**config.mk**
```make
export PLATFORM = asap7
export DESIGN_NAME = moore_serial_tx
export DESIGN_NICKNAME = d
export VERILOG_FILES = /design/src/rtl/moore_serial_tx.sv
export SDC_FILE = /design/constraint.sdc
export NUM_CORES = 1
export LEC_CHECK = 0
export ABC_AREA = 1
export BUFFER_PORTS_ARGS = -buffer_cell BUFx2_ASAP7_75t_R
export CAP_MARGIN = 20
export CORE_MARGIN = 0.75
export CORE_UTILIZATION = 40
export CORNER = TC
export CTS_BUF_LIST = BUFx4_ASAP7_75t_R
export DETAILED_ROUTE_END_ITERATION = 12
export GPL_ROUTABILITY_DRIVEN = 0
export GPL_TIMING_DRIVEN = 0
export PLACE_DENSITY = 0.73
export SLEW_MARGIN = 30
export SYNTH_ARGS = -nofsm -noshare
export SYNTH_HDL_FRONTEND = slang
export SYNTH_SLANG_ARGS = --single-unit
```
**constraint.sdc**
```tcl
# times in ps, capacitances in fF
create_clock -name clk -period 190 [get_ports clk]
set_input_delay 38 -clock clk [delete_from_list [all_inputs] [get_ports clk]]
set_output_delay 38 -clock clk [all_outputs]
set_load 2 [all_outputs]
```
**src/rtl/moore_serial_tx.sv**
```systemverilog
// Moore serial transmitter: takes a parallel word on a valid/ready handshake and
// sends it as a start bit, the data bits LSB-first and a stop bit.
module moore_serial_tx #(
  parameter int DATA_W     = 8,
  parameter int BIT_CYCLES = 1
) (
  input  logic              clk,
  input  logic              rst_n,
  input  logic [DATA_W-1:0] tx_data,
  input  logic              tx_valid,
  output logic              tx_ready,
  output logic              tx_out,
  output logic              tx_busy,
  output logic              done,
  output logic [1:0]        state
);

  localparam int CW = $clog2(BIT_CYCLES + 1);
  localparam int BW = $clog2(DATA_W + 1);
  localparam logic [CW-1:0] CYC_LAST = CW'(BIT_CYCLES - 1);
  localparam logic [BW-1:0] BIT_LAST = BW'(DATA_W - 1);

  typedef enum logic [1:0] {
    IDLE  = 2'd0,
    START = 2'd1,
    DATA  = 2'd2,
    STOP  = 2'd3
  } state_t;

  state_t            cur_state;
  state_t            nxt_state;
  logic [CW-1:0]     cyc_cnt;
  logic [BW-1:0]     bit_cnt;
  logic [DATA_W-1:0] shreg;
  logic              bit_end;
  logic              handshake;

  assign handshake = tx_valid && tx_ready;
  assign bit_end   = (cyc_cnt == CYC_LAST);
  assign state     = cur_state;

  always_ff @(posedge clk or negedge rst_n) begin
    if (!rst_n) begin
      cur_state <= IDLE;
    end else begin
      cur_state <= nxt_state;
    end
  end

  always_comb begin
    nxt_state = cur_state;
    case (cur_state)
      IDLE:    if (handshake) nxt_state = START;
      START:   if (bit_end) nxt_state = DATA;
      DATA:    if (bit_end && (bit_cnt == BIT_LAST)) nxt_state = STOP;
      STOP:    if (bit_end) nxt_state = IDLE;
      default: nxt_state = IDLE;
    endcase
  end

  // Counters restart at every bit boundary; the shift register exposes the
  // current data bit at shreg[0] and moves on only at the end of a DATA bit.
  always_ff @(posedge clk or negedge rst_n) begin
    if (!rst_n) begin
      cyc_cnt <= '0;
      bit_cnt <= '0;
      shreg   <= '0;
      done    <= 1'b0;
    end else begin
      done <= (cur_state == STOP) && bit_end;
      case (cur_state)
        IDLE: begin
          cyc_cnt <= '0;
          bit_cnt <= '0;
          if (handshake) shreg <= tx_data;
        end
        DATA: begin
          if (bit_end) begin
            cyc_cnt <= '0;
            shreg   <= shreg >> 1;
            bit_cnt <= (bit_cnt == BIT_LAST) ? '0 : bit_cnt + 1'b1;
          end else begin
            cyc_cnt <= cyc_cnt + 1'b1;
          end
        end
        default: begin
          cyc_cnt <= bit_end ? '0 : cyc_cnt + 1'b1;
        end
      endcase
    end
  end

  always_comb begin
    tx_out   = 1'b1;
    tx_ready = 1'b0;
    tx_busy  = 1'b1;
    case (cur_state)
      IDLE: begin
        tx_ready = 1'b1;
        tx_busy  = 1'b0;
      end
      START:   tx_out = 1'b0;
      DATA:    tx_out = shreg[0];
      STOP:    tx_out = 1'b1;
      default: tx_out = 1'b1;
    endcase
  end

endmodule

```
Word level (Yosys, flattened, before mapping)

Index checks and enable logic that the tools add are counted.

Equality and inequality tests: 9
Multiplexer cells: 16
Shift operators: 0
Reductions and logical operators: 8
$add $sub $neg: 2
Divide/modulo/power cells: 0
Order comparisons: 0
Multipliers: 0
Bitwise logic cells: 1

Operator list:

| operator              | number |
|---|---|
| $mux W8               | 2 |
| $pmux W8 S2           | 1 |
| $ne A2 B2 Y1 const B  | 5 |
| $mux W2               | 4 |
| $mux W4               | 2 |
| $pmux W2 S4           | 1 |
| $pmux W4 S2           | 1 |
| $add A4 B1 Y4 const B | 1 |
| $eq A2 B2 Y1 const B  | 2 |
| $eq A4 B3 Y1 const B  | 1 |
| $mux W1               | 4 |
| $reduce_and A4 Y1     | 1 |
| $logic_and A1 B1 Y1   | 3 |
| $reduce_and A3 Y1     | 1 |
| $eq A2 B1 Y1 const B  | 1 |
| $logic_not A2 Y1      | 1 |
| $pmux W1 S2           | 1 |
| $reduce_and A2 Y1     | 1 |
| $reduce_bool A2 Y1    | 1 |
| $add A1 B1 Y1 const B | 1 |
| $not A1 Y1            | 1 |

Bits in writable memories: 0
Output and inout bits: 6
Memories: 0
Logic and storage cells: 41
Bits of input ports: 11
Latch bits: 0
Register bits: 16
Bits in read-only memories: 0

Longest topological paths before layout

Gate-level depths: netlist of the first run.

Word-level depth: 5
Mapped depth: 6
Gate-level depth less buffers: 5

Least setup slack after synthesis of the first run

OpenSTA, ideal clock, no wires.

Path type: register to register
From: register cur_state[0] (netlist: state[0])
To: register shreg[1]
Arrival time: 185.3 ps
Setup time: 22.4 ps
Stages on the path, launching flop included: 7
Required time: 167.6 ps
Clock period less this slack: 207.7 ps
Buffers on the path: 2
Path slack: -17.7 ps
Cells stage by stage: DFFASRHQNx1 > BUFx6f > INVx8 > AOI21x1 > BUFx6f > NOR2x2 > AOI21x1

Cells in the longest elaborated chain, start to end: 5
Elaborated cells between the ends (all ways): 9
Classes of those cells: eq/ne (3); mux (2); reduce/logical (4)

Ends and longest elaborated chain:

| item                        | RTL line | text |
|---|---|---|
| start: declaration          | 30       | `state_t cur_state;` |
| start signal: assignment    | 46       | `cur_state <= nxt_state;` |
| $logic_not A2 Y1            | 71, 97   |  |
| $mux W1                     | 97       | `case (cur_state)` |
| $logic_and A1 B1 Y1         | 38       | `assign handshake = tx_valid && tx_ready;` |
| $ne A2 B2 Y1 (no line)      | -        |  |
| $reduce_and A3 Y1 (no line) | -        |  |
| end signal: assignment      | 75       | `if (handshake) shreg <= tx_data;` |
| end signal: assignment      | 80       | `shreg <= shreg >> 1;` |
| end: declaration            | 34       | `logic [DATA_W-1:0] shreg;` |

Several ways; a longest one is shown, not always the timed one.
A chain may end at the register's enable or synchronous reset.

Final worst setup path of the first run

From: register cur_state[1] (netlist: state[1])
To: output port tx_out

Cells in the longest elaborated chain, start to end: 2
Elaborated cells between the ends (all ways): 3
Classes of those cells: eq/ne (2); mux (1)

Ends and longest elaborated chain:

| item                                         | RTL line | text |
|---|---|---|
| $eq A2 B2 Y1 or $eq A2 B1 Y1 (tied branches) | 97       |  |
| $pmux W1 S2 *                                | 97       |  |
| end: declaration                             | 12       | `output logic tx_out,` |

Every way passes the cells marked *; elsewhere a longest branch is shown, timed or not.

==> results by group, run 1 <==
Timing
  • Fmax: approximately 3.9 GHz
  • RSZ-0062 raised after global routing: yes
  • Final WS setup: -65.8 ps
  • Final Hold Vio Count: 0
  • Slew HR: 0.797
  • Skew final: 1.95 ps
  • Final hold slack: roughly 5.4 ps
  • Worst-Margin Slew: between 60 and 70 ps
  • Setup TNS: -399 ps
  • Final worst-path cycle share: 1.35
  • Final setup viols: 14
  • Post-layout minimum cycle time: approximately 260 ps
  • Count of pins over their slew limit: 0

Detailed routing
  • Vias post-DR: approximately 1000
  • Drt first pass iters: 2
  • Drt wl/cell: ~1.3 um
  • Final wirelength: ~260 um
  • Antenna viol nets, final: 0
  • Vias per cell: 5.10
  • Residual DRC count: 0
  • DR iter-0 viols: 2

Power
  • Seq pwr share: 0.221
  • Logic pwr share: 0.697
  • Net Sw Power: around 0.35 mW
  • Pwr/cell area: just under 40000 mW/mm2
  • Int Pwr: roughly 0.47 mW
  • Clk pwr share: 0.081
  • Max IR drop VDD: ~25 mV
  • Pwr Total: between 0.8 and 0.9 mW
  • Leakage dissipation: 15.5 nW
  • Sw Share: 0.426

Setup path
  • CP Launch Type: flop
  • Largest fanout on the critical path: 2
  • Critical R2R Capture: shreg[6]
  • R2r setup slk: -23 ps
  • Reg2reg path depth: 7
  • Crit end category: primary output
  • Setup crit end: tx_out
  • Worst r2r src: state[1]
  • WP data arrival: between 200 and 250 ps
  • Crit path launch: state[1]
  • Kind of critical path: reg -> out
  • Worst endpoint required time: around 150 ps

Clocking
  • Worst-path clk slew: 19 ps
  • Worst-skew pair later-pin latency: between 40 and 50 ps
  • Clock Path Buffers: 2
  • Clock sink count: 15
  • H-tree depth: 1
  • Root Buffer: BUFx4
  • TritonCTS clock tree: built
  • TritonCTS buffer count: 3

Synth
  • Seq/Total Area, Yosys: 0.406
  • Synthesized cell area: approximately 14 um2
  • Dominant cells by area after synthesis: DFFASRHQNx1 (41%), OAI21x1 (9.2%), NAND3x1 (8.0%)
  • Primary FF master, synth: DFFASRHQNx1
  • Cell with the most instances after synthesis: INVx1
  • Syn Area/Cell: 0.136 um2
  • Synth area leader: DFFASRHQNx1
  • Seq cells post-synth: 15
  • Synthesis warning total: 1
  • Distinct cells, synth: 21
  • Leading cell types by count after synthesis: INVx1 (20), DFFASRHQNx1 (15), NAND2x1 (12)
  • Cell count after synthesis: slightly above 100
  • Ys async rst share: 1.00
  • Synth top area share: 0.406

Place
  • Setup slack at placement: -31.8 ps
  • DP HPWL: ~180 um
  • IO Port Bufs: 16

Die
  • Initial Util: 0.420
  • Die area: approximately 55 um2
  • Placement Rows: 21
  • Die X: ~7.4 um
  • I/O pin total: 17
  • Die H: roughly 7.4 um
  • Core footprint: ~33 um2

Finish
  • Final nets: around 170
  • # diodes: 0
  • Fillers: 151
  • Layout cell share with drive strength beyond 1: 0.396
  • Seq. cell area: ~5.7 um2
  • Area of the multi-input gates: around 7.3 um2
  • P&R area growth vs syn: 50.0%
  • Fin util: 0.630

Global routing
  • GRT overflow: 0
  • Number of global-route vias before repair: slightly below 1000
  • First-pass GRT wire length: between 400 and 500 um
  • Largest net degree at the start of global routing: 16
  • Total Routing Usage GR: 0.0589

Status
  • Failing checks: setup timing
  • Outcome: finished, violations left

Job
  • Max-Cap Viols: 0

Worst hold path
  • HP Class: in -> async
metal layers:
metal	share of wire	routed length [um]	vias to the layer above	global-route usage
M1	-	-	398	-
M2	0.39	102	547	0.132
M3	0.53	138	41	0.127
M4	0.054	14	13	0.0103
M5	0.015	4	0	0.0162
M6	0	0	0	0
M7	0	0	-	0
metrics by stage:
| stage | area [um2] | std cells |
|---|---|---|
| floorplan | 14.7 | 117 |
| global placement | 17.1 | 175 |
| detailed placement | 17.1 | 175 |
| CTS | 20.0 | 190 |
| global route | 21.0 | 196 |
| finish | 21.0 | 196 |
worst max-delay path, cell delays in order, from the launching register on:
cell	delay, ps
DFFASRHQNx1	57
BUFx3	26
BUFx12f	18
XOR2x2	35
OAI21x1	11
BUFx3	20
placed cells by master, fill, tap and decap left out:
cell         count
NAND2x1         11
AND2x2           1
OAI21x1         11
NOR3x1           1
NAND2x2          1
INVx8            2
AO21x1           1
AND2x4           1
DFFASRHQNx1     15
BUFx12f          3
BUFx4            4
OA21x2           1
BUFx6f          15
NOR2x2           8
NOR2x1           4
OAI22x1          1
BUFx3            8
OR2x2            2
NAND3x1          6
INVx1           19
AOI21x1          9
INVx4            1
NAND3x2          1
BUFx2           12
XOR2x2           1
TIEHIx1         15
worst min path at each step:
stage	start	end	slack (ps)
6_report	rst_n	shreg[2]	5
3_5_place_dp	rst_n	shreg[2]	47
4_1_cts	rst_n	shreg[2]	7
5_1_grt	rst_n	shreg[2]	7
2_1_floorplan	rst_n	bit_cnt[0]	17
3_3_place_gp	rst_n	shreg[2]	48
state kept, by name, indices dropped and copies added (netlist names):
signal,count
shreg,8
bit_cnt,4
done,1
state,2
layout make-up:
class,instances,share of cell area
plain buffers,5,0.0430
clock buffers,4,0.0194
inverters,22,0.0576
multi-input cells,60,0.346
flip-flops and latches,15,0.271
well taps,42,0.0583
tie cells,15,0.0312
repair buffers,33,0.173
cell families (layout without fill, tap and decap cells):
| family | Yosys count | in the layout | share of synthesized area |
|---|---|---|---|
| xor gates and xnor gates | 1 | 1 | 0.0114 |
| other | 1 | 15 | 0.00312 |
| buffers and inverters | 27 | 64 | 0.114 |
| AOI/OAI and AO/OA | 23 | 23 | 0.190 |
| DFF | 15 | 15 | 0.406 |
| and+or+nand+nor | 36 | 36 | 0.275 |
timing repair:
| item | in CTS | in global routing |
|---|---|---|
| gates resized for setup | 33 | 11 |
| hold endpoints to repair | 15 | 0 |
| endpoints found under the setup margin | 13 | 16 |
| pin swaps | 3 | 1 |
| setup buffers | 10 | 6 |
| hold buffers | 1 | 0 |
power groups by stage:
stage	Clock (mW)	Sequential (mW)	Combinational, mW
3_5_place_dp	0	0.183	0.370
5_1_grt	0.0720	0.186	0.600
4_1_cts	0.0678	0.182	0.518
2_1_floorplan	0	0.180	0.314
3_3_place_gp	0	0.182	0.364
6_report	0.0672	0.183	0.576
Power figures use the tool's default switching activity.
==> run 2: changes to the inputs <==
- BUFFER_PORTS_ARGS: -buffer_cell BUFx2_ASAP7_75t_R -> -buffer_cell BUFx4_ASAP7_75t_R
- CORE_ASPECT_RATIO: default -> 0.9
==> results by group, run 2 (same netlist as run 1, synthesis figures left out) <==
Setup path
  • Crit-path leading delay family: buffers and inverters
  • Worst endpoint required time: approximately 150 ps
  • CP bufs+invs: 3
  • WP data arrival: 225 ps
  • Kind of critical path: reg -> out
  • Worst path cell trace: BUFx3, BUFx12f, XOR2x2, OAI21x1, BUFx4f
  • CP Launch Type: flop
  • Largest fanout on the critical path: 4
  • CP peak stage delay: between 50 and 60 ps
  • Crit end category: primary output
  • Slowest CP cell: DFFASRHQNx1

Timing
  • Count of pins over their slew limit: 0
  • RSZ-0062 raised after global routing: yes
  • Final setup viols: 12
  • Final hold slack: 1.98 ps
  • Final WS setup: -73.3 ps
  • Worst-Margin Slew: 51.1 ps
  • Final Hold Vio Count: 0
  • Skew final: between 2 and 2.5 ps
  • Slew HR: 0.840
  • Final worst-path cycle share: 1.39
  • Setup TNS: -636 ps
  • Fmax: ~3.8 GHz
  • Post-layout minimum cycle time: 263 ps

Finish
  • Fillers: between 150 and 200
  • Most common cell after layout, fill and taps aside: INVx1
  • P&R area growth vs syn: 51.6%
  • Commonest cells after routing, fill and taps aside: INVx1 (19), BUFx4 (18), DFFASRHQNx1 (15), TIEHIx1 (15)
  • Post-route cell area: 21.2 um2
  • # diodes: 0
  • Area of the multi-input gates: just under 8 um2
  • Seq. cell area: around 5.7 um2
  • Max FFs per register: 8
  • Layout cell share with drive strength beyond 1: 0.395
  • Final nets: between 150 and 200
  • Biggest register: shreg

Place
  • DP HPWL: 171 um
  • IO Port Bufs: 16
  • Setup slack at placement: -31.9 ps
  • Placed Instance Area: about 18 um2

Power
  • Seq pwr share: 0.235
  • Pwr/cell area: 38400 mW/mm2
  • Int Pwr: around 0.46 mW
  • Logic pwr share: 0.680
  • Sw Share: 0.441
  • Leakage dissipation: 15.5 nW
  • Clk pwr share: 0.085
  • Net Sw Power: around 0.36 mW
  • Max IR drop VDD: roughly 9.4 mV

Detailed routing
  • Residual DRC count: 0
  • Drt first pass iters: 2
  • Vias post-DR: 998
  • Antenna viol nets, final: 0
  • DR iter-0 viols: 27
  • Final wirelength: 271 um
  • Vias per cell: 5.20
  • Drt wl/cell: between 1 and 1.5 um

Die
  • Die H: roughly 7 um
  • Core footprint: ~34 um2
  • Die X: approximately 7.7 um
  • Initial Util: 0.418
  • Die area: between 50 and 60 um2
  • I/O pin total: 17
  • Placement Rows: 20

Clocking
  • Clock Path Buffers: 2
  • Worst-skew pair later-pin latency: 51 ps
  • Root Buffer: BUFx4
  • H-tree depth: 1
  • Worst-path clk slew: just under 20 ps
  • TritonCTS buffer count: 3
  • Clock sink count: 15
  • TritonCTS clock tree: built

Global routing
  • Number of global-route vias before repair: 1017
  • GRT overflow: 0
  • First-pass GRT wire length: about 430 um
  • Total Routing Usage GR: 0.0637
  • Largest net degree at the start of global routing: 16

Status
  • Outcome: finished, violations left
  • Failing checks: setup timing

Worst hold path
  • HP Class: in -> async

Job
  • Max-Cap Viols: 0
-- run 2: power groups by stage --
| stage | registers, mW | logic [mW] | clock network (mW) |
|---|---|---|---|
| 2_1_floorplan | 0.180 | 0.314 | 0 |
| 3_3_place_gp | 0.182 | 0.380 | 0 |
| 3_5_place_dp | 0.184 | 0.384 | 0 |
| 4_1_cts | 0.191 | 0.525 | 0.0691 |
| 5_1_grt | 0.194 | 0.578 | 0.0729 |
| 6_report | 0.192 | 0.555 | 0.0694 |
-- run 2: layer usage --
layer	vias up	routed length [um]	GRT usage
M3	37	141	0.133
M4	13	14	0.0124
M6	0	0	0
M5	0	11	0.0377
M7	-	0	0
M1	388	-	-
M2	560	104	0.129
-- run 2: area by class of cell --
class | instances | share of cell area
tie | 15 | 0.0309
sequential | 15 | 0.268
timing repair buffer | 31 | 0.165
buffer | 5 | 0.0426
multi-input combinational | 60 | 0.366
clock buffer | 4 | 0.0192
tap | 40 | 0.0549
inverter | 22 | 0.0535
-- run 2: repair_timing --
item	CTS	global route
setup buffers	9	6
gates cloned	0	1
hold buffers	1	0
hold endpoints to repair	15	0
endpoints found under the setup margin	13	14
pin swaps	8	1
gates resized for setup	27	6
-- run 2: path summary, 6_finish.rpt --
check | from | endpoint | slack [ps] | cells past startpoint
setup / recovery | state[1] | tx_out | -73 | 5
hold / removal | rst_n | shreg[0] | 2 | 2
setup reg to reg | state[1] | shreg[4] | -50 | 10
hold reg to reg | bit_cnt[3] | bit_cnt[3] | 54 | 1
max in group asynchronous | rst_n | bit_cnt[0] | 171 | 2
min in group clk | tx_data[7] | shreg[7] | 13 | 3
-- run 2: per-stage QoR --
stage,power (mW),util,std cells
final,0.816,0.633,192
after detailed placement,0.567,0.522,173
after CTS,0.785,0.616,187
after global routing,0.845,0.633,192
after floorplan,0.493,-,117
after global placement,0.563,0.522,173
==> run 3: changes to the inputs <==
- CORE_UTILIZATION: 40 -> 45
- CTS_BUF_LIST: BUFx4_ASAP7_75t_R -> BUFx8_ASAP7_75t_R BUFx16f_ASAP7_75t_R
- PLACE_DENSITY: 0.73 -> 0.8
==> results by group, run 3 (same netlist as run 1, synthesis figures left out) <==
Status
  • Outcome: finished, violations left
  • Failing checks: setup timing

Detailed routing
  • Drt wl/cell: 1.45 um
  • Vias post-DR: ~1000
  • Drt first pass iters: 2
  • Vias per cell: about 5.2
  • Final wirelength: about 280 um
  • Antenna viol nets, final: 0
  • DR iter-0 viols: 16
  • Residual DRC count: 0

Finish
  • Layout cell share with drive strength beyond 1: 0.357
  • Biggest register: shreg
  • P&R area growth vs syn: 47.7%
  • # diodes: 0
  • Most common cell after layout, fill and taps aside: INVx1
  • Commonest cells after routing, fill and taps aside: INVx1 (19), DFFASRHQNx1 (15), TIEHIx1 (15), BUFx4 (14)
  • Fin util: 0.692
  • Final nets: about 170
  • Max FFs per register: 8

Timing
  • Post-layout minimum cycle time: between 200 and 300 ps
  • Final Hold Vio Count: 0
  • RSZ-0062 raised after global routing: yes
  • Skew final: between 1.5 and 2 ps
  • Count of pins over their slew limit: 0
  • Final setup viols: 16
  • Final WS setup: -62.5 ps
  • Fmax: between 3 and 4 GHz
  • Worst-Margin Slew: 49.5 ps
  • Slew HR: 0.845
  • Setup TNS: -349 ps
  • Final worst-path cycle share: 1.33

Setup path
  • Largest fanout on the critical path: 3
  • CP Launch Type: flop
  • Kind of critical path: reg -> out
  • Crit path launch: state[1]
  • WP data arrival: 214 ps
  • R2r setup slk: -17 ps
  • Crit end category: primary output
  • Worst endpoint required time: around 150 ps
  • Reg2reg path depth: 7
  • Critical R2R Capture: shreg[2]
  • Worst r2r src: state[0]

Clocking
  • H-tree depth: 1
  • Clock sink count: 15
  • Clock Path Buffers: 2
  • Worst-skew pair later-pin latency: 44 ps
  • TritonCTS buffer count: 3
  • Root Buffer: BUFx8
  • Worst-path clk slew: 14 ps
  • TritonCTS clock tree: built

Global routing
  • GRT overflow: 0
  • Largest net degree at the start of global routing: 16
  • Total Routing Usage GR: 0.0734
  • First-pass GRT wire length: roughly 430 um
  • Number of global-route vias before repair: slightly above 1000

Die
  • Die H: 6.79 um
  • Placement Rows: 19
  • Core footprint: around 30 um2
  • Initial Util: 0.468
  • Die area: about 50 um2
  • I/O pin total: 17
  • Die X: around 7.4 um

Power
  • Pwr/cell area: between 30000 and 40000 mW/mm2
  • Max IR drop VDD: 21.3 mV
  • Pwr Total: 0.803 mW
  • Leakage dissipation: between 15 and 20 nW

Worst hold path
  • HP Class: in -> async

Place
  • DP HPWL: between 150 and 200 um
  • IO Port Bufs: 16

Job
  • Max-Cap Viols: 0
## run 3: cell types whose count changed in the layout (fill, tap and decap cells not counted)
cell	delta
NAND3x1	+7
NAND3x2	-7
BUFx4	-4
BUFx8	+3
BUFx6f	-2
BUFx12f	+1
BUFx2	+1
BUFx3	+1
BUFx4f	+1
INVx2	+1
## run 3: per-layer routing
layer / vias up / share of wire / wire, um / track usage
M7: - / 0 / 0 / 0
M6: 0 / 0 / 0 / 0
M5: 0 / 0.043 / 12 / 0.0427
M4: 13 / 0.072 / 20 / 0.0235
M3: 43 / 0.53 / 146 / 0.150
M2: 547 / 0.36 / 99 / 0.145
M1: 399 / - / - / -
## run 3: power breakdown
part	leakage, nW	switching [mW]	internal (mW)
sequential	2.61	0.0334	0.149
clock	0.767	0.0338	0.0549
combinational	12.3	0.267	0.265
## run 3: worst max-delay path by stage
stage / to / cells after the start / slack, ps
2_1_floorplan: shreg[1] / 6 / -17
3_3_place_gp: tx_out / 5 / -30
3_5_place_dp: shreg[1] / 6 / -30
4_1_cts: tx_out / 5 / -61
5_1_grt: tx_out / 5 / -69
6_report: tx_out / 5 / -62
## run 3: final cells by class
cell class	count	area [um2]
plain buffers	5	0.904
multi-input cells	60	6.85
flip-flops and latches	15	5.69
inverters	22	1.14
fillers	154	9.23
repair buffers	33	3.76
well taps	38	1.11
clock inverters	1	0.0583
clock buffers	3	0.525
tie cells	15	0.656
## run 3: worst max-delay path, cell delays in order, from the launching register on
cell	delay, ps
DFFASRHQNx1	57
BUFx3	26
BUFx12f	18
XOR2x2	35
OAI21x1	13
BUFx4f	20
## run 3: repair_timing
action                                  CTS  global route
gates resized for setup                  13            14
endpoints found under the hold margin    15             0
cloned                                    1             1
endpoints found under the setup margin   13            16
pin swaps                                 2             2
setup buffers                             7             7
hold buffers                              1             0
## run 3: through the flow
| stage | setup WS [ps] | cell area, um2 | cells | hold WS, ps |
|---|---|---|---|---|
| after floorplan | -17.0 | 14.7 | 117 | 16.8 |
| after global placement | -30.4 | 17.5 | 171 | 45.4 |
| after detailed placement | -30.4 | 17.5 | 171 | 45.5 |
| after CTS | -60.9 | 19.3 | 184 | 13.0 |
| after global routing | -68.9 | 20.7 | 192 | 12.3 |
| final | -62.5 | 20.7 | 192 | 13.0 |
